Note: the PDK is modified. The flow below ran on ASAP7 with modified .lib files, in which the cells' delays, pin capacitances and power were randomly rescaled. The results are therefore not those of the original ASAP7. The other PDK files (.lef, .gds, wire RC) are unchanged.

File: config.mk
export PLATFORM = asap7
export DESIGN_NAME = sub_64_seq
export DESIGN_NICKNAME = d
export VERILOG_FILES = /design/src/rtl/sub_64_seq.sv
export SDC_FILE = /design/constraint.sdc
export NUM_CORES = 1
export LEC_CHECK = 0
export BC_NLDM_LIB_FILES = /design/modified/asap7sc7p5t_AO_RVT_FF_nldm_211120.lib /design/modified/asap7sc7p5t_INVBUF_RVT_FF_nldm_220122.lib /design/modified/asap7sc7p5t_OA_RVT_FF_nldm_211120.lib /design/modified/asap7sc7p5t_SIMPLE_RVT_FF_nldm_211120.lib /design/modified/asap7sc7p5t_SEQ_RVT_FF_nldm_220123.lib
export BUFFER_PORTS_ARGS = -buffer_cell BUFx2_ASAP7_75t_R
export CAP_MARGIN = 20
export CORE_ASPECT_RATIO = 0.7
export CORE_MARGIN = 1.5
export CORE_UTILIZATION = 42
export CORNER = BC
export CTS_CLUSTER_SIZE = 12
export DETAILED_ROUTE_END_ITERATION = 10
export PLACE_DENSITY_LB_ADDON = 0.05
export SETUP_SLACK_MARGIN = 40.0
export SLEW_MARGIN = 10
export SYNTH_ARGS = -nofsm -noshare
export SYNTH_HDL_FRONTEND = slang
export SYNTH_SLANG_ARGS = --single-unit
File: constraint.sdc
# times in ps, capacitances in fF
create_clock -name clk -period 460 [get_ports clk]
set_input_delay 92 -clock clk [delete_from_list [all_inputs] [get_ports clk]]
set_output_delay 92 -clock clk [all_outputs]
set_load 1 [all_outputs]
File: src/rtl/sub_64_seq.sv
// sub_64_seq: multi-cycle subtractor computing in1 - in2 - bin one CHUNK-bit
// slice per clock. The borrow between slices is carried in a register, so
// the critical path is a single CHUNK-bit subtract plus the borrow select.
// A start/busy/done handshake accepts one operation at a time. All outputs
// are driven straight from flops.

module sub_64_seq #(
    parameter int WIDTH = 64,
    parameter int CHUNK = 16
) (
    input  logic             clk,
    input  logic             rst,
    input  logic             start,
    input  logic [WIDTH-1:0] in1,
    input  logic [WIDTH-1:0] in2,
    input  logic             bin,
    output logic             busy,
    output logic             done,
    output logic [WIDTH-1:0] diff,
    output logic             bout,
    output logic             ovf
);

    localparam int NCH = WIDTH / CHUNK;
    // Keep the counter at least one bit wide so a single-chunk build still elaborates.
    localparam int CW  = (NCH > 1) ? $clog2(NCH) : 1;
    localparam logic [CW-1:0] CNT_LAST = CW'(NCH - 1);

    typedef enum logic [0:0] {
        S_IDLE = 1'b0,
        S_RUN  = 1'b1
    } state_t;

    // Registered state and its next-state values.
    state_t           state_q,  state_d;
    logic [WIDTH-1:0] a_q,      a_d;
    logic [WIDTH-1:0] b_q,      b_d;
    logic             brw_q,    brw_d;
    logic [CW-1:0]    cnt_q,    cnt_d;
    logic [WIDTH-1:0] diff_q,   diff_d;
    logic             bout_q,   bout_d;
    logic             ovf_q,    ovf_d;
    logic             busy_q,   busy_d;
    logic             done_q,   done_d;

    // Slice datapath for the chunk currently selected by cnt_q.
    logic [31:0]      sh_s;
    logic [CHUNK-1:0] ca_s;
    logic [CHUNK-1:0] cb_s;
    logic [CHUNK:0]   csub_s;
    logic [CHUNK-1:0] cd_s;
    logic             cbo_s;
    logic [WIDTH-1:0] mask_s;
    logic [WIDTH-1:0] ins_s;
    logic             ovf_s;

    // Slice subtract: pick chunk cnt_q of both operands, subtract with the
    // held borrow on CHUNK+1 bits, and prepare the merged diff word.
    always_comb begin
        sh_s   = 32'(cnt_q) * 32'(CHUNK);
        ca_s   = CHUNK'(a_q >> sh_s);
        cb_s   = CHUNK'(b_q >> sh_s);
        csub_s = {1'b0, ca_s} - {1'b0, cb_s} - {{CHUNK{1'b0}}, brw_q};
        cd_s   = csub_s[CHUNK-1:0];
        cbo_s  = csub_s[CHUNK];
        mask_s = {{(WIDTH-CHUNK){1'b0}}, {CHUNK{1'b1}}} << sh_s;
        ins_s  = {{(WIDTH-CHUNK){1'b0}}, cd_s} << sh_s;
        // On the last slice cd_s carries the result MSB; signed overflow
        // happens when the operand signs differ and the result sign
        // disagrees with the minuend.
        ovf_s  = (a_q[WIDTH-1] ^ b_q[WIDTH-1]) & (a_q[WIDTH-1] ^ cd_s[CHUNK-1]);
    end

    // Next-state logic for the IDLE/RUN controller and the result registers.
    always_comb begin
        state_d = state_q;
        a_d     = a_q;
        b_d     = b_q;
        brw_d   = brw_q;
        cnt_d   = cnt_q;
        diff_d  = diff_q;
        bout_d  = bout_q;
        ovf_d   = ovf_q;
        busy_d  = busy_q;
        done_d  = 1'b0;

        case (state_q)
            S_IDLE: begin
                if (start) begin
                    // Capture operands; diff is overwritten slice by slice
                    // so it is left alone here.
                    a_d     = in1;
                    b_d     = in2;
                    brw_d   = bin;
                    cnt_d   = {CW{1'b0}};
                    bout_d  = 1'b0;
                    ovf_d   = 1'b0;
                    busy_d  = 1'b1;
                    state_d = S_RUN;
                end else begin
                    busy_d  = 1'b0;
                    state_d = S_IDLE;
                end
            end
            S_RUN: begin
                diff_d = (diff_q & ~mask_s) | ins_s;
                brw_d  = cbo_s;
                cnt_d  = cnt_q + CW'(1);
                if (cnt_q == CNT_LAST) begin
                    bout_d  = cbo_s;
                    ovf_d   = ovf_s;
                    done_d  = 1'b1;
                    busy_d  = 1'b0;
                    state_d = S_IDLE;
                end else begin
                    busy_d  = 1'b1;
                    state_d = S_RUN;
                end
            end
            default: begin
                busy_d  = 1'b0;
                state_d = S_IDLE;
            end
        endcase
    end

    // State register with asynchronous reset that also aborts a running operation.
    always_ff @(posedge clk or posedge rst) begin
        if (rst) begin
            state_q <= S_IDLE;
            a_q     <= {WIDTH{1'b0}};
            b_q     <= {WIDTH{1'b0}};
            brw_q   <= 1'b0;
            cnt_q   <= {CW{1'b0}};
            diff_q  <= {WIDTH{1'b0}};
            bout_q  <= 1'b0;
            ovf_q   <= 1'b0;
            busy_q  <= 1'b0;
            done_q  <= 1'b0;
        end else begin
            state_q <= state_d;
            a_q     <= a_d;
            b_q     <= b_d;
            brw_q   <= brw_d;
            cnt_q   <= cnt_d;
            diff_q  <= diff_d;
            bout_q  <= bout_d;
            ovf_q   <= ovf_d;
            busy_q  <= busy_d;
            done_q  <= done_d;
        end
    end

    assign busy = busy_q;
    assign done = done_q;
    assign diff = diff_q;
    assign bout = bout_q;
    assign ovf  = ovf_q;

endmodule

File: asap7_excerpts/config.mk
# Excerpt of asap7/config.mk
# The design's config.mk overrides what is set with ?=.
export DONT_USE_CELLS          = *x1p*_ASAP7* *xp*_ASAP7*
export DONT_USE_CELLS          += SDF* ICG*
export MIN_ROUTING_LAYER       ?= M2
export MIN_CLK_ROUTING_LAYER   ?= M4
export MAX_ROUTING_LAYER       ?= M7
File: asap7_excerpts/tech.lef
# Excerpt of asap7/lef/asap7_tech_1x_201209.lef
LAYER M2
  TYPE ROUTING ;
  DIRECTION HORIZONTAL ;
  WIDTH 0.018 ;
  PITCH 0.045 0.036 ;
END M2
LAYER M3
  TYPE ROUTING ;
  DIRECTION VERTICAL ;
  PITCH 0.036 ;
  WIDTH 0.018 ;
END M3
LAYER M4
  TYPE ROUTING ;
  DIRECTION HORIZONTAL ;
  PITCH 0.048 ;
  WIDTH 0.024 ;
END M4
LAYER M5
  TYPE ROUTING ;
  DIRECTION VERTICAL ;
  PITCH 0.048 ;
  WIDTH 0.024 ;
END M5
LAYER M6
  TYPE ROUTING ;
  DIRECTION HORIZONTAL ;
  PITCH 0.064 ;
  WIDTH 0.032 ;
END M6
LAYER M7
  TYPE ROUTING ;
  DIRECTION VERTICAL ;
  PITCH 0.064 ;
  WIDTH 0.032 ;
  TYPE ROUTING ;
  DIRECTION VERTICAL ;
END M7
# Excerpt of asap7/lef/asap7sc7p5t_28_R_1x_220121a.lef
SITE asap7sc7p5t
  CLASS CORE ;
  SIZE 0.054 BY 0.270 ;
END asap7sc7p5t
File: asap7_excerpts/setRC.tcl
# Excerpt of asap7/setRC.tcl
# kohm/um and fF/um, for estimates until the routed wires are extracted.
set_layer_rc -layer M2 -resistance 4.62311E-02 -capacitance 1.84542E-01
set_layer_rc -layer M3 -resistance 3.63251E-02 -capacitance 1.53955E-01
set_layer_rc -layer M4 -resistance 2.03083E-02 -capacitance 1.89434E-01
set_layer_rc -layer M5 -resistance 1.93005E-02 -capacitance 1.71593E-01
set_layer_rc -layer M6 -resistance 1.18619E-02 -capacitance 1.76146E-01
set_layer_rc -layer M7 -resistance 1.25311E-02 -capacitance 1.47030E-01
set_wire_rc -signal -resistance 3.23151E-02 -capacitance 1.73323E-01
set_wire_rc -clock -resistance 5.13971E-02 -capacitance 1.44549E-01
File: asap7_excerpts/modified/cells.lib
/* Modified .lib (not the original ASAP7 values) */
/* Excerpt of the modified library that the flow read. It holds, for a selection of cell families,
   the type with the most total area after synthesis of the first run. Some cells of the worst setup
   path after synthesis of the first run are included. Delay tables are given for some arcs of that
   path, cut to the rows and columns near its slews and loads. Where several tables fit an arc's
   edges, the slowest sets its delay; tables that set no delay on this path are left out. The other
   tables are samples, cut to their first index points. All files have the units and conditions of
   the first. Other cells, attributes and tables are omitted. */
/* /design/modified/asap7sc7p5t_AO_RVT_FF_nldm_211120.lib (modified) */
library (asap7sc7p5t_AO_RVT_FF_nldm_211120) {
  delay_model : table_lookup;
  capacitive_load_unit (1,ff);
  leakage_power_unit : "1pW";
  time_unit : "1ps";
  voltage_unit : "1V";
  nom_voltage : 0.77;
  lu_table_template (delay_template_7x7_x1) {
    variable_1 : input_net_transition;
    variable_2 : total_output_net_capacitance;
  }
  cell (AO211x2_ASAP7_75t_R) {
    area : 0.23328;
    leakage_power () {
      value : 230.762;
    }
    pin (Y) {
      direction : output;
      function : "(A1 * A2) + (B) + (C)";
    }
    pin (A1) {
      direction : input;
      capacitance : 0.939098;
    }
    pin (A2) {
      direction : input;
      capacitance : 0.889883;
    }
    pin (B) {
      direction : input;
      capacitance : 0.849557;
    }
    pin (C) {
      direction : input;
      capacitance : 0.887421;
    }
  }
  cell (AO21x1_ASAP7_75t_R) {
    area : 0.08748;
    pin (Y) {
      direction : output;
      function : "(A1 * A2) + (B)";
      timing () {
        related_pin : "B";
        timing_sense : positive_unate;
        timing_type : combinational;
        when : "(!A1 * A2)";
        cell_fall (delay_template_7x7_x1) {
          index_1 ("5, 10");
          index_2 ("0.72, 1.44, 2.88");
          values ( \
            "17.2338, 19.7442, 24.1055", \
            "18.5158, 21.0282, 25.3766" \
          );
        }
      }
    }
    pin (A1) {
      direction : input;
      capacitance : 0.582808;
    }
    pin (A2) {
      direction : input;
      capacitance : 0.596123;
    }
    pin (B) {
      direction : input;
      capacitance : 0.596395;
    }
  }
}
/* /design/modified/asap7sc7p5t_INVBUF_RVT_FF_nldm_220122.lib (modified) */
library (asap7sc7p5t_INVBUF_RVT_FF_nldm_211120) {
  lu_table_template (delay_template_7x7_x1) {
    variable_1 : input_net_transition;
    variable_2 : total_output_net_capacitance;
  }
  cell (BUFx2_ASAP7_75t_R) {
    area : 0.0729;
    leakage_power () {
      value : 120.9;
    }
    pin (Y) {
      direction : output;
      function : "A";
      timing () {
        related_pin : "A";
        timing_sense : positive_unate;
        timing_type : combinational;
        cell_fall (delay_template_7x7_x1) {
          index_1 ("5, 10, 20, 40, 80");
          index_2 ("5.76, 11.52");
          values ( \
            "19.2268, 26.0994", \
            "20.821, 27.6915", \
            "23.9266, 30.7553", \
            "28.8896, 35.808", \
            "35.733, 42.8429" \
          );
        }
      }
    }
    pin (A) {
      direction : input;
      capacitance : 0.565501;
    }
  }
  cell (INVx1_ASAP7_75t_R) {
    area : 0.04374;
    leakage_power () {
      value : 68.8202;
    }
    pin (Y) {
      direction : output;
      function : "!A";
      timing () {
        related_pin : "A";
        timing_sense : negative_unate;
        timing_type : combinational;
        cell_fall (delay_template_7x7_x1) {
          index_1 ("20, 40");
          index_2 ("0.72, 1.44, 2.88");
          values ( \
            "5.58105, 7.62015, 10.7692", \
            "7.01327, 9.76253, 14.0207" \
          );
        }
      }
    }
    pin (A) {
      direction : input;
      capacitance : 0.608507;
    }
  }
}
/* /design/modified/asap7sc7p5t_OA_RVT_FF_nldm_211120.lib (modified) */
library (asap7sc7p5t_OA_RVT_FF_nldm_211120) {
  lu_table_template (delay_template_7x7_x1) {
    variable_1 : input_net_transition;
    variable_2 : total_output_net_capacitance;
  }
  power_lut_template (power_template_7x7_x1) {
    variable_1 : input_transition_time;
    variable_2 : total_output_net_capacitance;
  }
  cell (OA21x2_ASAP7_75t_R) {
    area : 0.10206;
    leakage_power () {
      value : 197.716;
    }
    pin (Y) {
      direction : output;
      function : "(A1 * B) + (A2 * B)";
      timing () {
        related_pin : "B";
        timing_sense : positive_unate;
        timing_type : combinational;
        when : "(A1 * !A2)";
        cell_fall (delay_template_7x7_x1) {
          index_1 ("5, 10");
          index_2 ("1.44, 2.88");
          values ( \
            "10.3481, 12.1435", \
            "11.7206, 13.5169" \
          );
        }
      }
      internal_power () {
        related_pin : "B";
        when : "(!A1 * A2)";
        rise_power (power_template_7x7_x1) {
          index_1 ("5, 10, 20");
          index_2 ("1.44, 2.88, 5.76");
          values ( \
            "0.327228, 0.342371, 0.359246", \
            "0.318336, 0.332475, 0.350246", \
            "0.311169, 0.321286, 0.327518" \
          );
        }
      }
    }
    pin (A1) {
      direction : input;
      capacitance : 0.667826;
    }
    pin (A2) {
      direction : input;
      capacitance : 0.700369;
    }
    pin (B) {
      direction : input;
      capacitance : 0.687227;
    }
  }
}
/* /design/modified/asap7sc7p5t_SIMPLE_RVT_FF_nldm_211120.lib (modified) */
library (asap7sc7p5t_SIMPLE_RVT_FF_nldm_250407) {
  lu_table_template (delay_template_7x7) {
    variable_1 : input_net_transition;
    variable_2 : total_output_net_capacitance;
  }
  power_lut_template (power_template_7x7) {
    variable_1 : input_transition_time;
    variable_2 : total_output_net_capacitance;
  }
  cell (AND2x2_ASAP7_75t_R) {
    area : 0.08748;
    cell_leakage_power : 189.176;
    leakage_power () {
      value : 189.176;
    }
    pin (Y) {
      direction : output;
      function : "(A * B)";
    }
    pin (A) {
      direction : input;
      capacitance : 0.599459;
    }
    pin (B) {
      direction : input;
      capacitance : 0.611632;
    }
  }
  cell (AND4x1_ASAP7_75t_R) {
    area : 0.10206;
    pin (Y) {
      direction : output;
      function : "(A * B * C * D)";
      timing () {
        related_pin : "D";
        timing_sense : positive_unate;
        timing_type : combinational;
        cell_rise (delay_template_7x7) {
          index_1 ("5, 10, 20");
          index_2 ("0.72, 1.44");
          values ( \
            "21.9715, 24.9164", \
            "22.5804, 25.5224", \
            "23.6413, 26.5829" \
          );
        }
      }
    }
    pin (A) {
      direction : input;
      capacitance : 0.697045;
    }
    pin (B) {
      direction : input;
      capacitance : 0.650691;
    }
    pin (C) {
      direction : input;
      capacitance : 0.648838;
    }
    pin (D) {
      direction : input;
      capacitance : 0.667859;
    }
  }
  cell (FAx1_ASAP7_75t_R) {
    area : 0.20412;
    cell_leakage_power : 226.871;
    leakage_power () {
      value : 226.871;
    }
    pin (CON) {
      direction : output;
      function : "(!A * !B) + (!A * !CI) + (!B * !CI)";
      timing () {
        related_pin : "B";
        timing_sense : negative_unate;
        timing_type : combinational;
        when : "(!A * CI)";
        cell_rise (delay_template_7x7) {
          index_1 ("5, 10, 20");
          index_2 ("1.44, 2.88");
          values ( \
            "20.1355, 28.138", \
            "21.6218, 29.6852", \
            "24.7777, 32.8991" \
          );
        }
      }
    }
    pin (SN) {
      direction : output;
      function : "(A * B * !CI) + (A * !B * CI) + (!A * B * CI) + (!A * !B * !CI)";
    }
    pin (A) {
      direction : input;
      capacitance : 1.94112;
    }
    pin (B) {
      direction : input;
      capacitance : 2.12988;
    }
    pin (CI) {
      direction : input;
      capacitance : 1.56873;
    }
  }
  cell (NAND2x1_ASAP7_75t_R) {
    area : 0.08748;
    cell_leakage_power : 124.139;
    leakage_power () {
      value : 124.139;
    }
    pin (Y) {
      direction : output;
      function : "(!A) + (!B)";
      timing () {
        related_pin : "A";
        timing_sense : negative_unate;
        timing_type : combinational;
        cell_rise (delay_template_7x7) {
          index_1 ("5, 10");
          index_2 ("0.72, 1.44, 2.88");
          values ( \
            "7.52229, 9.46448, 13.2398", \
            "9.11216, 11.066, 14.867" \
          );
        }
      }
      internal_power () {
        related_pin : "B";
        rise_power (power_template_7x7) {
          index_1 ("5, 10");
          index_2 ("0.72, 1.44");
          values ( \
            "0.3082, 0.336963", \
            "0.281097, 0.306051" \
          );
        }
      }
    }
    pin (A) {
      direction : input;
      capacitance : 1.07898;
    }
    pin (B) {
      direction : input;
      capacitance : 1.08055;
    }
  }
  cell (NOR2x1_ASAP7_75t_R) {
    area : 0.08748;
    cell_leakage_power : 67.8919;
    leakage_power () {
      value : 67.8919;
    }
    pin (Y) {
      direction : output;
      function : "(!A * !B)";
      timing () {
        related_pin : "A";
        timing_sense : negative_unate;
        timing_type : combinational;
        cell_rise (delay_template_7x7) {
          index_1 ("5, 10");
          index_2 ("0.72, 1.44");
          values ( \
            "4.73646, 6.05516", \
            "5.58723, 6.94802" \
          );
        }
      }
    }
    pin (A) {
      direction : input;
      capacitance : 1.37269;
    }
    pin (B) {
      direction : input;
      capacitance : 1.39128;
    }
  }
  cell (OR2x2_ASAP7_75t_R) {
    area : 0.08748;
    cell_leakage_power : 190.102;
    leakage_power () {
      value : 190.102;
    }
    pin (Y) {
      direction : output;
      function : "(A) + (B)";
    }
    pin (A) {
      direction : input;
      capacitance : 0.510966;
    }
    pin (B) {
      direction : input;
      capacitance : 0.509117;
    }
  }
  cell (OR3x2_ASAP7_75t_R) {
    area : 0.10206;
    pin (Y) {
      direction : output;
      function : "(A) + (B) + (C)";
      timing () {
        related_pin : "C";
        timing_sense : positive_unate;
        timing_type : combinational;
        cell_rise (delay_template_7x7) {
          index_1 ("10, 20, 40");
          index_2 ("1.44, 2.88, 5.76");
          values ( \
            "15.603, 18.1047, 22.6163", \
            "18.6437, 21.1511, 25.6568", \
            "22.7703, 25.3247, 29.874" \
          );
        }
      }
    }
    pin (A) {
      direction : input;
      capacitance : 0.582568;
    }
    pin (B) {
      direction : input;
      capacitance : 0.545689;
    }
    pin (C) {
      direction : input;
      capacitance : 0.572633;
    }
  }
  cell (TIEHIx1_ASAP7_75t_R) {
    area : 0.04374;
    cell_leakage_power : 1.09835;
    leakage_power () {
      value : 1.09835;
    }
    pin (H) {
      direction : output;
      function : "1";
    }
  }
  cell (XNOR2x2_ASAP7_75t_R) {
    area : 0.16038;
    cell_leakage_power : 267.051;
    leakage_power () {
      value : 267.051;
    }
    pin (Y) {
      direction : output;
      function : "(A * B) + (!A * !B)";
    }
    pin (A) {
      direction : input;
      capacitance : 1.08224;
    }
    pin (B) {
      direction : input;
      capacitance : 1.01434;
    }
  }
  cell (XOR2x2_ASAP7_75t_R) {
    area : 0.16038;
    pin (Y) {
      direction : output;
      function : "(A * !B) + (!A * B)";
      timing () {
        related_pin : "B";
        timing_sense : non_unate;
        timing_type : combinational;
        cell_rise (delay_template_7x7) {
          index_1 ("5, 10");
          index_2 ("2.88, 5.76, 11.52");
          values ( \
            "17.1434, 20.0557, 25.2782", \
            "18.2116, 21.1165, 26.3411" \
          );
        }
      }
    }
    pin (A) {
      direction : input;
      capacitance : 0.995826;
    }
    pin (B) {
      direction : input;
      capacitance : 1.08174;
    }
  }
}
/* /design/modified/asap7sc7p5t_SEQ_RVT_FF_nldm_220123.lib (modified) */
library (asap7sc7p5t_SEQ_RVT_FF_nldm_220123) {
  lu_table_template (delay_template_7x7) {
    variable_1 : input_net_transition;
    variable_2 : total_output_net_capacitance;
  }
  power_lut_template (passive_power_template_7x1) {
    variable_1 : input_transition_time;
  }
  cell (DFFASRHQNx1_ASAP7_75t_R) {
    area : 0.37908;
    leakage_power () {
      value : 244.059;
    }
    pin (QN) {
      direction : output;
      function : "IQN";
      timing () {
        related_pin : "CLK";
        timing_sense : non_unate;
        timing_type : rising_edge;
        cell_fall (delay_template_7x7) {
          index_1 ("5, 10, 20");
          index_2 ("0.72, 1.44");
          values ( \
            "27.3918, 30.3305", \
            "28.541, 31.4834", \
            "30.6426, 33.5804" \
          );
        }
      }
    }
    pin (CLK) {
      direction : input;
      capacitance : 0.477994;
      internal_power () {
        when : "(!D * !RESETN * !SETN * !QN)";
        rise_power (passive_power_template_7x1) {
          index_1 ("5, 10");
          values ( \
            "0.505095, 0.497787" \
          );
        }
      }
    }
    pin (D) {
      direction : input;
      capacitance : 0.592258;
    }
    pin (RESETN) {
      direction : input;
      capacitance : 0.762764;
    }
    pin (SETN) {
      direction : input;
      capacitance : 1.10624;
    }
    ff (IQN,IQNN) {
      clear : "!SETN";
      clocked_on : "CLK";
      next_state : "!D";
      preset : "!RESETN";
    }
  }
}
Results with the modified .lib:
; ---- Yosys cells after proc, flatten, opt, wreduce, memory -nomap -nowiden
; Cells that the tools add are included.
[word_totals]
out_inout_bits = 68
word_cells = 42
regBits = 199
in_bits = 132
[classes]
muxes = 14
bitwise = 7
n_reduce_logical = 2
n_eq_ne = 3
add_sub_neg = 3
shift = 4
[ops]
columns = op, n
row1 = 64-bit by 6-bit right shift with 16-bit output, 2
row2 = 64-bit bitwise AND, 1
row3 = 64-bit NOT, 1
row4 = 64-bit bitwise OR, 1
row5 = 16-bit by 6-bit left shift with 64-bit output, 1
row6 = "16-bit by 6-bit left shift with 64-bit output, first input constant", 1
row7 = 16-bit by 16-bit subtractor with 17-bit output, 1
row8 = 17-bit by 1-bit subtractor with 17-bit output, 1
row9 = 1-bit two-way mux, 8
row10 = 1-bit one-hot mux with 2 select lines, 4
row11 = 2-bit one-hot mux with 2 select lines, 1
row12 = 2-bit AND reduction, 2
row13 = "2-bit by 1-bit adder with 2-bit output, second input constant", 1
row14 = "2-bit == test, second input constant", 1
row15 = 2-bit two-way mux, 1
row16 = "2-bit by 1-bit != test with 1-bit output, second input constant", 1
row17 = "2-bit != test, second input constant", 1
row18 = 1-bit XOR, 2
row19 = 1-bit bitwise AND, 1
row20 = 1-bit NOT, 1

; ---- Logic depth before layout (Yosys ltp)
; Gate-level depths: netlist of the first run.
[logic_depth]
word_depth = 7
depth_mapped = 20
ltp_nobuf = 14

; ---- Worst setup path before layout of the first run
; OpenSTA, ideal clock, no wires.
[synth_path]
path_kind = register to register
start = reg cnt_q[1]
end = reg ovf_q (netlist: ovf)
path_buffers = 6
setup_slack_ps = 30.5
stages_incl_launch_ff = 21
arrival_time_ps = 418.6
synth_period_minus_slack_ps = 429.5
cell_sequence = DFFASRHQNx1 > BUFx6f > BUFx4f > BUFx2 > BUFx2 > BUFx2 > BUFx2 > AND2x2 > AO21x1 > OR2x2 > OA21x2 > FAx1 > INVx1 > FAx1 > AO21x1 > AO21x1 > AOI21x1 > OA221x2 > XOR2x2 > AND4x1 > OR3x2
[synth_between]
elab_chain_cells = 7
elab_cells_between_ends = 11
cone_classes = add/sub (2) / eq/ne (2) / shift (2) / mux (2) / bitwise (2) / reduce/logical (1)
[synth_rtl]
columns = element, line
row1 = from (decl), 39  ; logic [CW-1:0] cnt_q, cnt_d;
row2 = from (signal assigned), 134  ; cnt_q <= {CW{1'b0}};
row3 = from (signal assigned), 145  ; cnt_q <= cnt_d;
row4 = 64-bit by 6-bit right shift with 16-bit output (on tied branches), "61, 62"
row5 = 16-bit by 16-bit subtractor with 17-bit output, 63  ; csub_s = {1'b0, ca_s} - {1'b0, cb_s} - {{CHUNK{1'b0}}, brw_q};
row6 = 17-bit by 1-bit subtractor with 17-bit output, 63
row7 = 1-bit XOR, 71  ; ovf_s = (a_q[WIDTH-1] ^ b_q[WIDTH-1]) & (a_q[WIDTH-1] ^ cd_s[CHUNK-1]);
row8 = 1-bit bitwise AND, 71
row9 = 1-bit two-way mux, 109  ; if (cnt_q == CNT_LAST) begin
row10 = 1-bit one-hot mux with 2 select lines, 87  ; case (state_q)
row11 = to (signal assigned), 148  ; ovf_q <= ovf_d;
row12 = to (decl), 42  ; logic ovf_q, ovf_d;
; Several ways; a longest one is shown, not always the timed one. The select of a mux whose other input is x is not followed.
; A chain may end at the register's enable or synchronous reset.

; ---- Final worst setup path of the first run
[layout_path]
start = reg cnt_q[0]
end = reg ovf_q (netlist: ovf)
; The elaborated chain is that of the path after synthesis.

; ---- Cells and area after synthesis of the first run, for the excerpt's cell types
[synth_cells_by_type]
columns = cell, n, total_area_um2
row1 = DFFASRHQNx1, 199, 75.437
row2 = OA21x2, 189, 19.289
row3 = NAND2x1, 205, 17.933
row4 = AO211x2, 51, 11.897
row5 = AND2x2, 54, 4.724
row6 = INVx1, 103, 4.505
row7 = BUFx2, 59, 4.301
row8 = XNOR2x2, 18, 2.887
row9 = AO21x1, 31, 2.712
row10 = OR2x2, 21, 1.837
row11 = NOR2x1, 10, 0.875
row12 = XOR2x2, 5, 0.802
row13 = FAx1, 2, 0.408
row14 = AND4x1, 2, 0.204
row15 = OR3x2, 1, 0.102
row16 = TIEHIx1, 1, 0.044
row17 = types not in the excerpt (27), 156, 20.193
row18 = all cells, 1107, 168.151

; ---- Slew, load and delay along the worst setup path after synthesis of the first run
; OpenSTA, ideal clock, no wires.
[synth_launch]
path_kind = register to register
launch_clock_arrival_ps = 0.0
[synth_path_arcs]
columns = cell, arc, edges, in_slew_ps, fanout, load_cap_fF, cell_delay_ps, out_arrival_ps
row1 = DFFASRHQNx1, CLK to QN, rise to fall, 0.0, 1, 1.30, 28.6, 28.6
row2 = BUFx6f, A to Y, fall to fall, 13.6, 9, 9.95, 17.9, 46.5
row3 = BUFx4f, A to Y, fall to fall, 11.8, 10, 5.95, 17.2, 63.7
row4 = BUFx2, A to Y, fall to fall, 10.7, 10, 7.21, 22.8, 86.5
row5 = BUFx2, A to Y, fall to fall, 20.6, 10, 6.14, 24.5, 111.0
row6 = BUFx2, A to Y, fall to fall, 18.2, 10, 7.60, 25.5, 136.6
row7 = BUFx2, A to Y, fall to fall, 21.6, 10, 6.51, 25.2, 161.8
row8 = AND2x2, A to Y, fall to fall, 19.1, 1, 0.60, 18.6, 180.3
row9 = AO21x1, B to Y, fall to fall, 5.6, 1, 0.51, 16.6, 197.0
row10 = OR2x2, B to Y, fall to fall, 7.7, 1, 0.68, 17.5, 214.4
row11 = OA21x2, B to Y, fall to fall, 7.0, 1, 1.57, 11.1, 225.5
row12 = FAx1, CI to CON, fall to rise, 7.1, 2, 1.24, 18.0, 243.5
row13 = INVx1, A to Y, rise to fall, 32.6, 1, 2.13, 10.8, 254.3
row14 = FAx1, B to CON, fall to rise, 13.4, 2, 1.66, 23.9, 278.2
row15 = AO21x1, A1 to Y, rise to rise, 37.0, 3, 2.12, 23.7, 302.0
row16 = AO21x1, A2 to Y, rise to rise, 18.7, 1, 1.15, 19.6, 321.6
row17 = AOI21x1, A1 to Y, rise to fall, 12.1, 3, 3.22, 15.5, 337.0
row18 = OA221x2, B2 to Y, fall to fall, 22.8, 2, 1.67, 23.6, 360.6
row19 = XOR2x2, B to Y, fall to rise, 8.8, 6, 6.31, 21.4, 382.0
row20 = AND4x1, D to Y, rise to rise, 15.0, 1, 0.56, 22.5, 404.4
row21 = OR3x2, C to Y, rise to rise, 10.0, 1, 0.59, 14.1, 418.6
[synth_capture]
arrival_time_ps = 418.6
t_required_ps = 449.1
setup_slack_ps = 30.5

Results with the modified .lib:
==> results of run 1 <==
-- how the worst min path moves through the flow --
| stage | end | slack (ps) | cells past startpoint |
|---|---|---|---|
| 4_1_cts | a_q[2]$_DFFE_PP0P_ | 36 | 2 |
| 5_1_grt | diff[0]$_DFFE_PP0P_ | 38 | 2 |
| 3_5_place_dp | b_q[46]$_DFFE_PP0P_ | 37 | 2 |
| 3_3_place_gp | diff[49]$_DFFE_PP0P_ | 37 | 2 |
| 6_report | diff[47]$_DFFE_PP0P_ | 37 | 2 |
| 2_1_floorplan | a_q[33]$_DFFE_PP0P_ | 36 | 2 |
-- per-layer routing --
layer	GRT usage	vias up	part of all wire
M7	0	-	0
M3	0.176	526	0.48
M6	0	0	0
M1	-	4276	-
M4	0.0283	167	0.072
M2	0.211	6501	0.41
M5	0.0264	2	0.043
-- cell type report --
type | count | area, µm² | area share
multi-input combinational | 734 | 82.5 | 0.414
sequential | 199 | 75.4 | 0.378
timing repair buffer | 222 | 17.3 | 0.0866
tie | 199 | 8.70 | 0.0436
clock buffer | 23 | 6.37 | 0.0319
inverter | 105 | 4.68 | 0.0235
tap | 122 | 3.56 | 0.0178
clock inverter | 8 | 0.948 | 0.00475
-- stage by stage --
step | utilization | hold slack [ps] | instances
after floorplan | - | 36.0 | 1305
after global placement | 0.488 | 36.9 | 1580
final | 0.507 | 37.1 | 1612
after global routing | 0.507 | 37.9 | 1612
after CTS | 0.507 | 36.0 | 1612
after detailed placement | 0.489 | 36.9 | 1581
-- registers in the layout (all words and copies together), names as in the netlist --
signal and count:
b_q 64, bout 1, a_q 64, cnt_q 2
brw_q 1, diff 64, ovf 1, busy 1
done 1
-- layout by cell type, fill, tap and decap left out, types with 3 or more instances in the layout --
| cell | instances |
|---|---|
| BUFx6f | 9 |
| AOI211x1 | 29 |
| BUFx16f | 17 |
| BUFx3 | 13 |
| AO21x1 | 31 |
| AO22x2 | 3 |
| XOR2x2 | 5 |
| OAI21x1 | 11 |
| OA211x2 | 42 |
| INVx3 | 4 |
| AOI21x1 | 11 |
| XNOR2x2 | 18 |
| AND2x2 | 54 |
| NOR2x1 | 10 |
| OA21x2 | 189 |
| BUFx8 | 4 |
| OR4x1 | 3 |
| OR3x1 | 21 |
| AO22x1 | 3 |
| DFFASRHQNx1 | 199 |
| NAND2x1 | 204 |
| INVx1 | 102 |
| AO211x2 | 51 |
| AO32x1 | 4 |
| BUFx2 | 200 |
| OR2x2 | 21 |
| TIEHIx1 | 199 |
| AO221x1 | 3 |
-- critical path, delay by kind of cell, from the launching register on --
family                    cells  cell delay [ps]
xor gates and xnor gates      1               23
DFF                           1               35
buffers and inverters         1               19
AOI/OAI and AO/OA             4              139
and+or+nand+nor               4              107
-- cell families (layout without fill, tap and decap cells) --
family	Yosys count	in the layout
buf+inv	173	358
other cells	1	199
simple gates	324	324
compound gates	384	384
fa+ha+maj	3	3
flops	199	199
xor+xnor	23	23
==> metrics.log, run 1 <==
[metrics] FF-to-FF setup slack: 71 ps
[metrics] share of cells above drive strength 1: 0.436
[metrics] delay of the slowest cell on the worst path: 51 ps
[metrics] post-CTS sizing: 0
[metrics] count of state elements after synthesis: 199
[metrics] worst-skew pair later-pin latency: 62 ps
[metrics] largest cells by area after synthesis: DFFASRHQNx1 (45%), OA21x2 (11%), NAND2x1 (11%)
[metrics] DR WL M4: 284 µm
[metrics] total of endpoints with negative setup slack in the final report: 0
[metrics] post-detailed-route count of antenna-violating nets: 0
[metrics] endpoint of the worst-slack reg-to-reg timing path: ovf$_DFFE_PP0P_
[metrics] fin. max-slew vios: 0
[metrics] wire length of the first global-routing pass: 6000 µm
[metrics] setup repair after global routing missed its margin: no
[metrics] Most used DFF post-synth: DFFASRHQNx1
[metrics] synthesized area per cell: 0.152 µm²
[metrics] number of buffers added to fix hold violations after cts: 0
[metrics] Critical Path AT: 436 ps
[metrics] overall overflow remaining after global route: 0
[metrics] deepest clock path buffer count: 2
[metrics] worst endpoint required time: 507 ps
[metrics] adder-cell share of the synthesized area: 0.00321
[metrics] final-layout setup total negative slack: 0 ps
[metrics] initial core utilization: 0.428
[metrics] sinks on the clock net: 199
[metrics] via count of the first global-routing pass: 10.6k
[metrics] Commonest cells post-synth: NAND2x1 (205), DFFASRHQNx1 (199), OA21x2 (189), INVx1 (103), BUFx2 (59)
[metrics] warning count from the yosys run: 1
[metrics] Seq/Total Area, Yosys: 0.449
[metrics] post-synthesis share of cell area spent on xor and xnor gates: 0.0219
[metrics] kind of launch point of the worst setup path: flip-flop
[metrics] combinational family with the most area after synthesis: compound AO/OA/AOI/OAI gates
[metrics] Fin. Hold Viols: 0
[metrics] summed instance area of the synthesized netlist: 168 µm²
[metrics] half-perimeter wire length after placement: 2960 µm
[metrics] tightest slew margin relative to the limit: 0.482
[metrics] endpoint kind of the worst setup timing path: flip-flop
[metrics] number of filler instances in the final layout: 2136
[metrics] GRT Overall Usage: 0.0901
[metrics] antenna diode count: 0
[metrics] placer congestion estimate: 0.536
[metrics] Pre-antenna DRT Iters: 3
[metrics] vertical extent of the die: just under 20 µm
[metrics] proportion of synthesized flip-flops having asynchronous set or reset: 1.00
[metrics] complex-gate fraction of the synthesized area: 0.295
[metrics] run status: completed
[metrics] Clock Root Buffer: BUFx8
[metrics] maximum number of pins on one net before global-route repair: 58
[metrics] final worst path period share: 0.846
[metrics] cell count after synthesis: 1107
[metrics] DRC: 0
[metrics] setup repair bufs after CTS: 0
[metrics] total cell area at the placement stage: 192 µm²
[metrics] DR WL/cell: 2.44 µm
[metrics] Period minus WS final: 389 ps
[metrics] Reg-to-Reg Start: cnt_q[0]$_DFFE_PP0P_
[metrics] M3 wire length: 1880 µm
[metrics] number of I/O pins: 200
[metrics] kind of critical path: flip-flop to flip-flop
[metrics] pre-CTS worst setup slack: between 90 and 100 ps
[metrics] total of max-cap violations: 0
[metrics] Hold WC Path Type: flip-flop to flip-flop
[metrics] standard cell with the maximum stage delay on the critical path: AO211x2
[metrics] Worst Slack Setup Final: 70.7 ps
[metrics] nets: between 1.5k and 2k
[metrics] standard-cell row count: 61
[metrics] fraction of post-synthesis cell area in the top cell type by area: 0.449
[metrics] Critical Path End: ovf$_DFFE_PP0P_
[metrics] share of synthesized cell area in and, or, nand and nor gates: 0.171
[metrics] floorplan die width: 26.9 µm
[metrics] clock input transition at the sequential cells of the worst setup and hold paths: about 11 ps
[metrics] area growth from synthesis to layout: 18.6%
[metrics] via count of the routed design: 11.5k
[metrics] Worst Max-Slew Pin Slew: ~170 ps
[metrics] most frequent cell after synthesis: NAND2x1
[metrics] library cells used by synthesis: 43
[metrics] critical path, cell by cell: BUFx6f > AO211x2 > AOI211x1 > OR3x1 > AO22x2 > OR5x1 > OA221x2 > XOR2x2 > AND4x1 > OR3x2
[metrics] CTS tree: done
[metrics] Initial DRC Count: 266
[metrics] Non-Filler Cell Area, Final: 199 µm²
[metrics] Inserted Clock Buffers: 17
[metrics] H-tree levels: 4
[metrics] total core area: between 300 and 400 µm²
[metrics] number of buffers inserted by port buffering: 199
[metrics] final wirelength: around 3900 µm
[metrics] cells on worst reg2reg path: 10
[metrics] Highest Clock Rate: 2570 MHz
[metrics] beginning of the worst hold path: diff[47]$_DFFE_PP0P_
[metrics] skew final: 7.09 ps
[metrics] CP max FO: 50
[metrics] die area: 531 µm²
[metrics] Yosys top cell by area: DFFASRHQNx1
[metrics] source of the critical timing path: cnt_q[0]$_DFFE_PP0P_
[metrics] post-route M2 wirelength: ~1600 µm
[metrics] average via count per standard cell: approximately 7.1
Power of run 1 is not shown: default switching activity piles up to over one toggle a cycle in this logic, so the estimate is an artifact.
==> inputs of run 2 (changes only) <==
==> constraint.sdc (replaced) <==
# times in ps, capacitances in fF
create_clock -name clk -period 390 [get_ports clk]
set_input_delay 78 -clock clk [delete_from_list [all_inputs] [get_ports clk]]
set_output_delay 78 -clock clk [all_outputs]
set_load 1 [all_outputs]
Results with the modified .lib:
==> run 2 against run 1 <==
- register-to-register slack got worse by 63 ps
- routed wire length rose by 3.4%
- clock skew fell by 1.6 ps
- critical path depth did not move
- clock-buffer cell count fell by 5
- global-route usage rose by 0.15 points
- maximum frequency rose by 1.8%
- worst hold slack got worse by 7.1 ps
- critical endpoint unchanged
==> metrics.log, run 2 (synthesis results as in run 1) <==
[metrics] run status: completed
[metrics] area of the multi-input gates: 82.8 µm²
[metrics] die area: 531 µm²
[metrics] Initial DRC Count: 234
[metrics] sinks on the clock net: between 150 and 200
[metrics] sequential cell area: 75.4 µm²
[metrics] initial core utilization: 0.428
[metrics] pre-CTS worst setup slack: 26.6 ps
[metrics] via count of the first global-routing pass: ~11k
[metrics] sink of the worst hold path: b_q[16]$_DFFE_PP0P_
[metrics] setup repair after global routing missed its margin: yes
[metrics] overall overflow remaining after global route: 0
[metrics] worst-skew pair later-pin latency: 62 ps
[metrics] kind of critical path: flip-flop to flip-flop
[metrics] DRC: 0
[metrics] total core area: 393 µm²
[metrics] clock input transition at the sequential cells of the worst setup and hold paths: 13 ps
[metrics] share of cells above drive strength 1: 0.451
[metrics] worst slack on hold paths: 30.0 ps
[metrics] Worst Max-Slew Pin Slew: 202 ps
[metrics] via count of the routed design: 11.9k
[metrics] Pre-antenna DRT Iters: 3
[metrics] CTS tree: done
[metrics] CP max FO: 50
[metrics] final-layout setup total negative slack: 0 ps
[metrics] half-perimeter wire length after placement: 3010 µm
[metrics] nets: 1645
[metrics] post-detailed-route count of antenna-violating nets: 0
[metrics] DR WL/cell: around 2.5 µm
[metrics] floorplan die width: 26.9 µm
[metrics] total of max-cap violations: 0
[metrics] H-tree levels: 4
[metrics] beginning of the worst hold path: in2[16]
[metrics] FF-to-FF setup slack: 8 ps
[metrics] placer congestion estimate: about 0.57
[metrics] most frequent cells in the layout: NAND2x1 (204), DFFASRHQNx1 (199), TIEHIx1 (199), BUFx2 (199), OA21x2 (189)
[metrics] vertical extent of the die: 19.7 µm
[metrics] wire length of the first global-routing pass: 6100 µm
[metrics] worst endpoint required time: 439 ps
[metrics] maximum number of pins on one net before global-route repair: 61
[metrics] cell depth of the worst hold path: 2
[metrics] Highest Clock Rate: about 2600 MHz
[metrics] commonest non-fill, non-tap cell in the layout: NAND2x1
[metrics] Fin. Hold Viols: 0
[metrics] tightest slew margin relative to the limit: 0.369
[metrics] Inserted Clock Buffers: 17
[metrics] Hold WC Path Type: primary input to flip-flop
[metrics] number of buffers inserted by port buffering: approximately 200
[metrics] Clock Root Buffer: BUFx8
[metrics] number of I/O pins: 200
[metrics] kind of launch point of the worst setup path: flip-flop
[metrics] number of filler instances in the final layout: 2126
[metrics] standard-cell row count: about 60
[metrics] average via count per standard cell: 7.21
[metrics] GRT Overall Usage: 0.0916
[metrics] total of endpoints with negative setup slack in the final report: 0
[metrics] area growth from synthesis to layout: 21.4%
[metrics] endpoint kind of the worst setup timing path: flip-flop
[metrics] Critical Path AT: 431 ps
[metrics] number of buffers added to fix hold violations after cts: 0
[metrics] Worst Slack Setup Final: 7.68 ps
[metrics] antenna diode count: 0
[metrics] final worst path period share: 0.980
[metrics] Period minus WS final: 382 ps
[metrics] skew final: 5.44 ps
[metrics] fin. max-slew vios: 0
[metrics] Reg-to-Reg Start: cnt_q[0]$_DFFE_PP0P_
[metrics] deepest clock path buffer count: 2
[metrics] cells on worst reg2reg path: 10
[metrics] final wirelength: 4070 µm
[metrics] endpoint of the worst-slack reg-to-reg timing path: ovf$_DFFE_PP0P_
run 2: cell types whose count changed in the layout (fill, tap and decap cells not counted), moves of 4 or more:
cell     delta
BUFx3      +25
AND2x2      -4
AND2x4      +4
BUFx12f     +4
run 2: final cells by class:
type,count,share of cell area
inverter,105,0.0241
tie,199,0.0426
multi-input combinational,734,0.406
tap,122,0.0174
clock inverter,14,0.0108
clock buffer,18,0.0268
timing repair buffer,255,0.103
sequential,199,0.369
run 2: metrics by stage:
stage	std cells	utilization	instance area, µm²
finish	1646	0.519	204
global route	1646	0.519	204
CTS	1625	0.512	201
detailed placement	1581	0.489	192
global placement	1581	0.489	192
floorplan	1305	-	178
run 2: routing by layer:
layer,wire length (µm),track usage,up-vias
M7,0,0,-
M3,1880,0.175,545
M5,182,0.0278,2
M6,0,0,0
M1,-,-,4343
M4,276,0.0284,176
M2,1730,0.219,6797
run 2: worst max path at each step:
| stage | cells after the start | end | slack [ps] | startpoint |
|---|---|---|---|---|
| floorplan | 20 | diff[28]$_DFFE_PP0P_ | 7 | cnt_q[1]$_DFFE_PP0P_ |
| global route | 11 | ovf$_DFFE_PP0P_ | 16 | cnt_q[0]$_DFFE_PP0P_ |
| global placement | 15 | diff[28]$_DFFE_PP0P_ | 29 | cnt_q[1]$_DFFE_PP0P_ |
| detailed placement | 15 | diff[28]$_DFFE_PP0P_ | 27 | cnt_q[1]$_DFFE_PP0P_ |
| finish | 10 | ovf$_DFFE_PP0P_ | 8 | cnt_q[0]$_DFFE_PP0P_ |
| CTS | 12 | ovf$_DFFE_PP0P_ | 40 | cnt_q[1]$_DFFE_PP0P_ |
run 2: what timing repair did:
action | in CTS | in global routing
setup buffers | 10 | 20
pin swaps | 7 | 26
cloned | 2 | 1
setup endpoints to repair | 17 | 23
resized for setup | 6 | 23
run 2: critical path, stage by stage, from the launching register on:
cell and delay [ps]:
DFFASRHQNx1 40, BUFx16f 22, AO211x2 40, AO221x2 38
AO21x1 26, AO22x2 28, OR5x1 39, OA221x2 23
XOR2x2 20, AND4x1 22, OR3x2 15
Power of run 2 is left out for the same reason.
==> inputs of run 3 (changes only) <==
--- a/config.mk
+++ b/config.mk
@@ -12,9 +12,9 @@
 export CORE_MARGIN = 1.5
 export CORE_UTILIZATION = 42
 export CORNER = BC
+export CTS_BUF_LIST = BUFx4_ASAP7_75t_R BUFx8_ASAP7_75t_R
 export CTS_CLUSTER_SIZE = 12
 export DETAILED_ROUTE_END_ITERATION = 10
-export PLACE_DENSITY_LB_ADDON = 0.05
 export SETUP_SLACK_MARGIN = 40.0
 export SLEW_MARGIN = 10
 export SYNTH_ARGS = -nofsm -noshare
Results with the modified .lib:
==> run 3 against run 2 <==
- maximum frequency rose by 9.4%
- worst hold slack improved by 5.8 ps
- clock skew fell by 0.71 ps
- first-iteration DRC count rose by 5.1%
- clock-buffer cell count did not move
==> metrics.log, run 3 (synthesis results as in run 1) <==
[metrics] total core area: 393 µm²
[metrics] wire length of the first global-routing pass: between 6000 and 7000 µm
[metrics] Hold WC Path Type: primary input to async pin
[metrics] die area: 531 µm²
[metrics] setup repair after global routing missed its margin: yes
[metrics] endpoint kind of the worst setup timing path: flip-flop
[metrics] GRT Overall Usage: 0.0907
[metrics] final-layout setup total negative slack: 0 ps
[metrics] worst slack on hold paths: 35.8 ps
[metrics] sinks on the clock net: roughly 200
[metrics] run status: completed
[metrics] average via count per standard cell: 7.25
[metrics] cells on worst reg2reg path: 12
[metrics] number of buffers inserted by port buffering: 199
[metrics] kind of launch point of the worst setup path: flip-flop
[metrics] Inserted Clock Buffers: 17
[metrics] Pre-antenna DRT Iters: 4
[metrics] total of endpoints with negative setup slack in the final report: 0
[metrics] placer congestion estimate: 0.569
[metrics] area growth from synthesis to layout: 18.6%
[metrics] most frequent cells in the layout: NAND2x1 (204), BUFx2 (200), DFFASRHQNx1 (199), TIEHIx1 (199), OA21x2 (189)
[metrics] Finished Layout Cells: 1629
[metrics] worst-skew pair later-pin latency: 52 ps
[metrics] CTS tree: done
[metrics] kind of critical path: flip-flop to flip-flop
[metrics] nets: 1628
[metrics] fin. max-slew vios: 0
[metrics] share of cells above drive strength 1: 0.443
[metrics] Clock Root Buffer: BUFx8
[metrics] DR WL/cell: between 2 and 2.5 µm
[metrics] worst endpoint required time: between 400 and 500 ps
[metrics] commonest non-fill, non-tap cell in the layout: NAND2x1
[metrics] number of I/O pins: 200
[metrics] initial core utilization: 0.428
[metrics] standard-cell row count: between 60 and 70
[metrics] Critical Path AT: 391 ps
[metrics] post-detailed-route count of antenna-violating nets: 0
[metrics] area of the multi-input gates: 82.6 µm²
[metrics] DRC: 0
[metrics] FF-to-FF setup slack: ~40 ps
[metrics] vertical extent of the die: 19.7 µm
[metrics] half-perimeter wire length after placement: 3060 µm
[metrics] Placed Cells incl. Taps: between 1.5k and 2k
[metrics] deepest clock path buffer count: 2
[metrics] final worst path period share: 0.896
[metrics] overall overflow remaining after global route: 0
[metrics] H-tree levels: 4
[metrics] final wirelength: 4040 µm
[metrics] floorplan die width: around 27 µm
[metrics] Highest Clock Rate: 2860 MHz
[metrics] maximum number of pins on one net before global-route repair: 56
[metrics] total of max-cap violations: 0
[metrics] antenna diode count: 0
[metrics] via count of the routed design: 11.8k
[metrics] tightest slew margin relative to the limit: 0.632
[metrics] skew final: ~4.7 ps
[metrics] clock input transition at the sequential cells of the worst setup and hold paths: around 15 ps
[metrics] CP max FO: 24
[metrics] Period minus WS final: about 350 ps
[metrics] sequential cell area: 75.4 µm²
[metrics] endpoint of the worst-slack reg-to-reg timing path: ovf$_DFFE_PP0P_
[metrics] Worst Max-Slew Pin Slew: ~120 ps
[metrics] number of buffers added to fix hold violations after cts: 0
[metrics] number of filler instances in the final layout: 2083
[metrics] Reg-to-Reg Start: cnt_q[1]$_DFFE_PP0P_
[metrics] via count of the first global-routing pass: 10.4k
[metrics] Fin. Hold Viols: 0
[metrics] Initial DRC Count: between 200 and 250
==> run 3: cell types whose count changed in the layout (fill, tap and decap cells not counted), moves of 2 or more <==
cell / change
BUFx8: +15
INVx2: +2
BUFx12f: -2
BUFx16f: -16
INVx4: -2
AND2x4: -3
INVx6: +2
AND2x2: +3
BUFx3: -13
==> run 3: repair_timing <==
item | CTS | global route
gates cloned | 0 | 1
setup buffers | 5 | 9
gates resized for setup | 0 | 9
endpoints found under the setup margin | 21 | 26
pin swaps | 1 | 10
==> run 3: cell type report <==
| cell class | count | share of cell area |
|---|---|---|
| Inverter | 105 | 0.0236 |
| Timing Repair Buffer | 238 | 0.0959 |
| Tap cell | 122 | 0.0178 |
| Tie cell | 199 | 0.0436 |
| Multi-Input combinational cell | 734 | 0.414 |
| Clock inverter | 14 | 0.0110 |
| Clock buffer | 18 | 0.0154 |
| Sequential cell | 199 | 0.378 |
==> run 3: metal layers <==
metal  wire, µm  track usage
M2         1670        0.219
M3         1850        0.170
M4          332       0.0296
M5          178       0.0279
M6            0            0
M7            0            0
==> run 3: how the worst max path moves through the flow <==
| stage | start | end | slack (ps) |
|---|---|---|---|
| 2_1_floorplan | cnt_q[1]$_DFFE_PP0P_ | diff[28]$_DFFE_PP0P_ | 7 |
| 3_3_place_gp | cnt_q[1]$_DFFE_PP0P_ | ovf$_DFFE_PP0P_ | 23 |
| 3_5_place_dp | cnt_q[1]$_DFFE_PP0P_ | ovf$_DFFE_PP0P_ | 19 |
| 4_1_cts | cnt_q[1]$_DFFE_PP0P_ | ovf$_DFFE_PP0P_ | 36 |
| 5_1_grt | cnt_q[0]$_DFFE_PP0P_ | ovf$_DFFE_PP0P_ | 36 |
| 6_report | cnt_q[1]$_DFFE_PP0P_ | ovf$_DFFE_PP0P_ | 41 |
==> run 3: stage by stage <==
stage / instance area (µm²) / utilization / setup WS (ps)
4_1_cts: 198 / 0.504 / 36.0
2_1_floorplan: 178 / - / 6.96
6_report: 199 / 0.507 / 40.7
3_3_place_gp: 192 / 0.489 / 23.3
5_1_grt: 199 / 0.507 / 36.3
3_5_place_dp: 192 / 0.490 / 18.9
==> run 3: critical path, cell delays in order (launching register included) <==
cell         delay, ps
DFFASRHQNx1         32
BUFx6f              17
BUFx6f              18
AND2x2              25
AO211x2             19
AO221x1             38
AO21x1              30
AO22x2              30
OR5x1               37
OA221x2             23
XOR2x2              22
AND4x1              23
OR3x2               15
Power of run 3 is left out for the same reason.
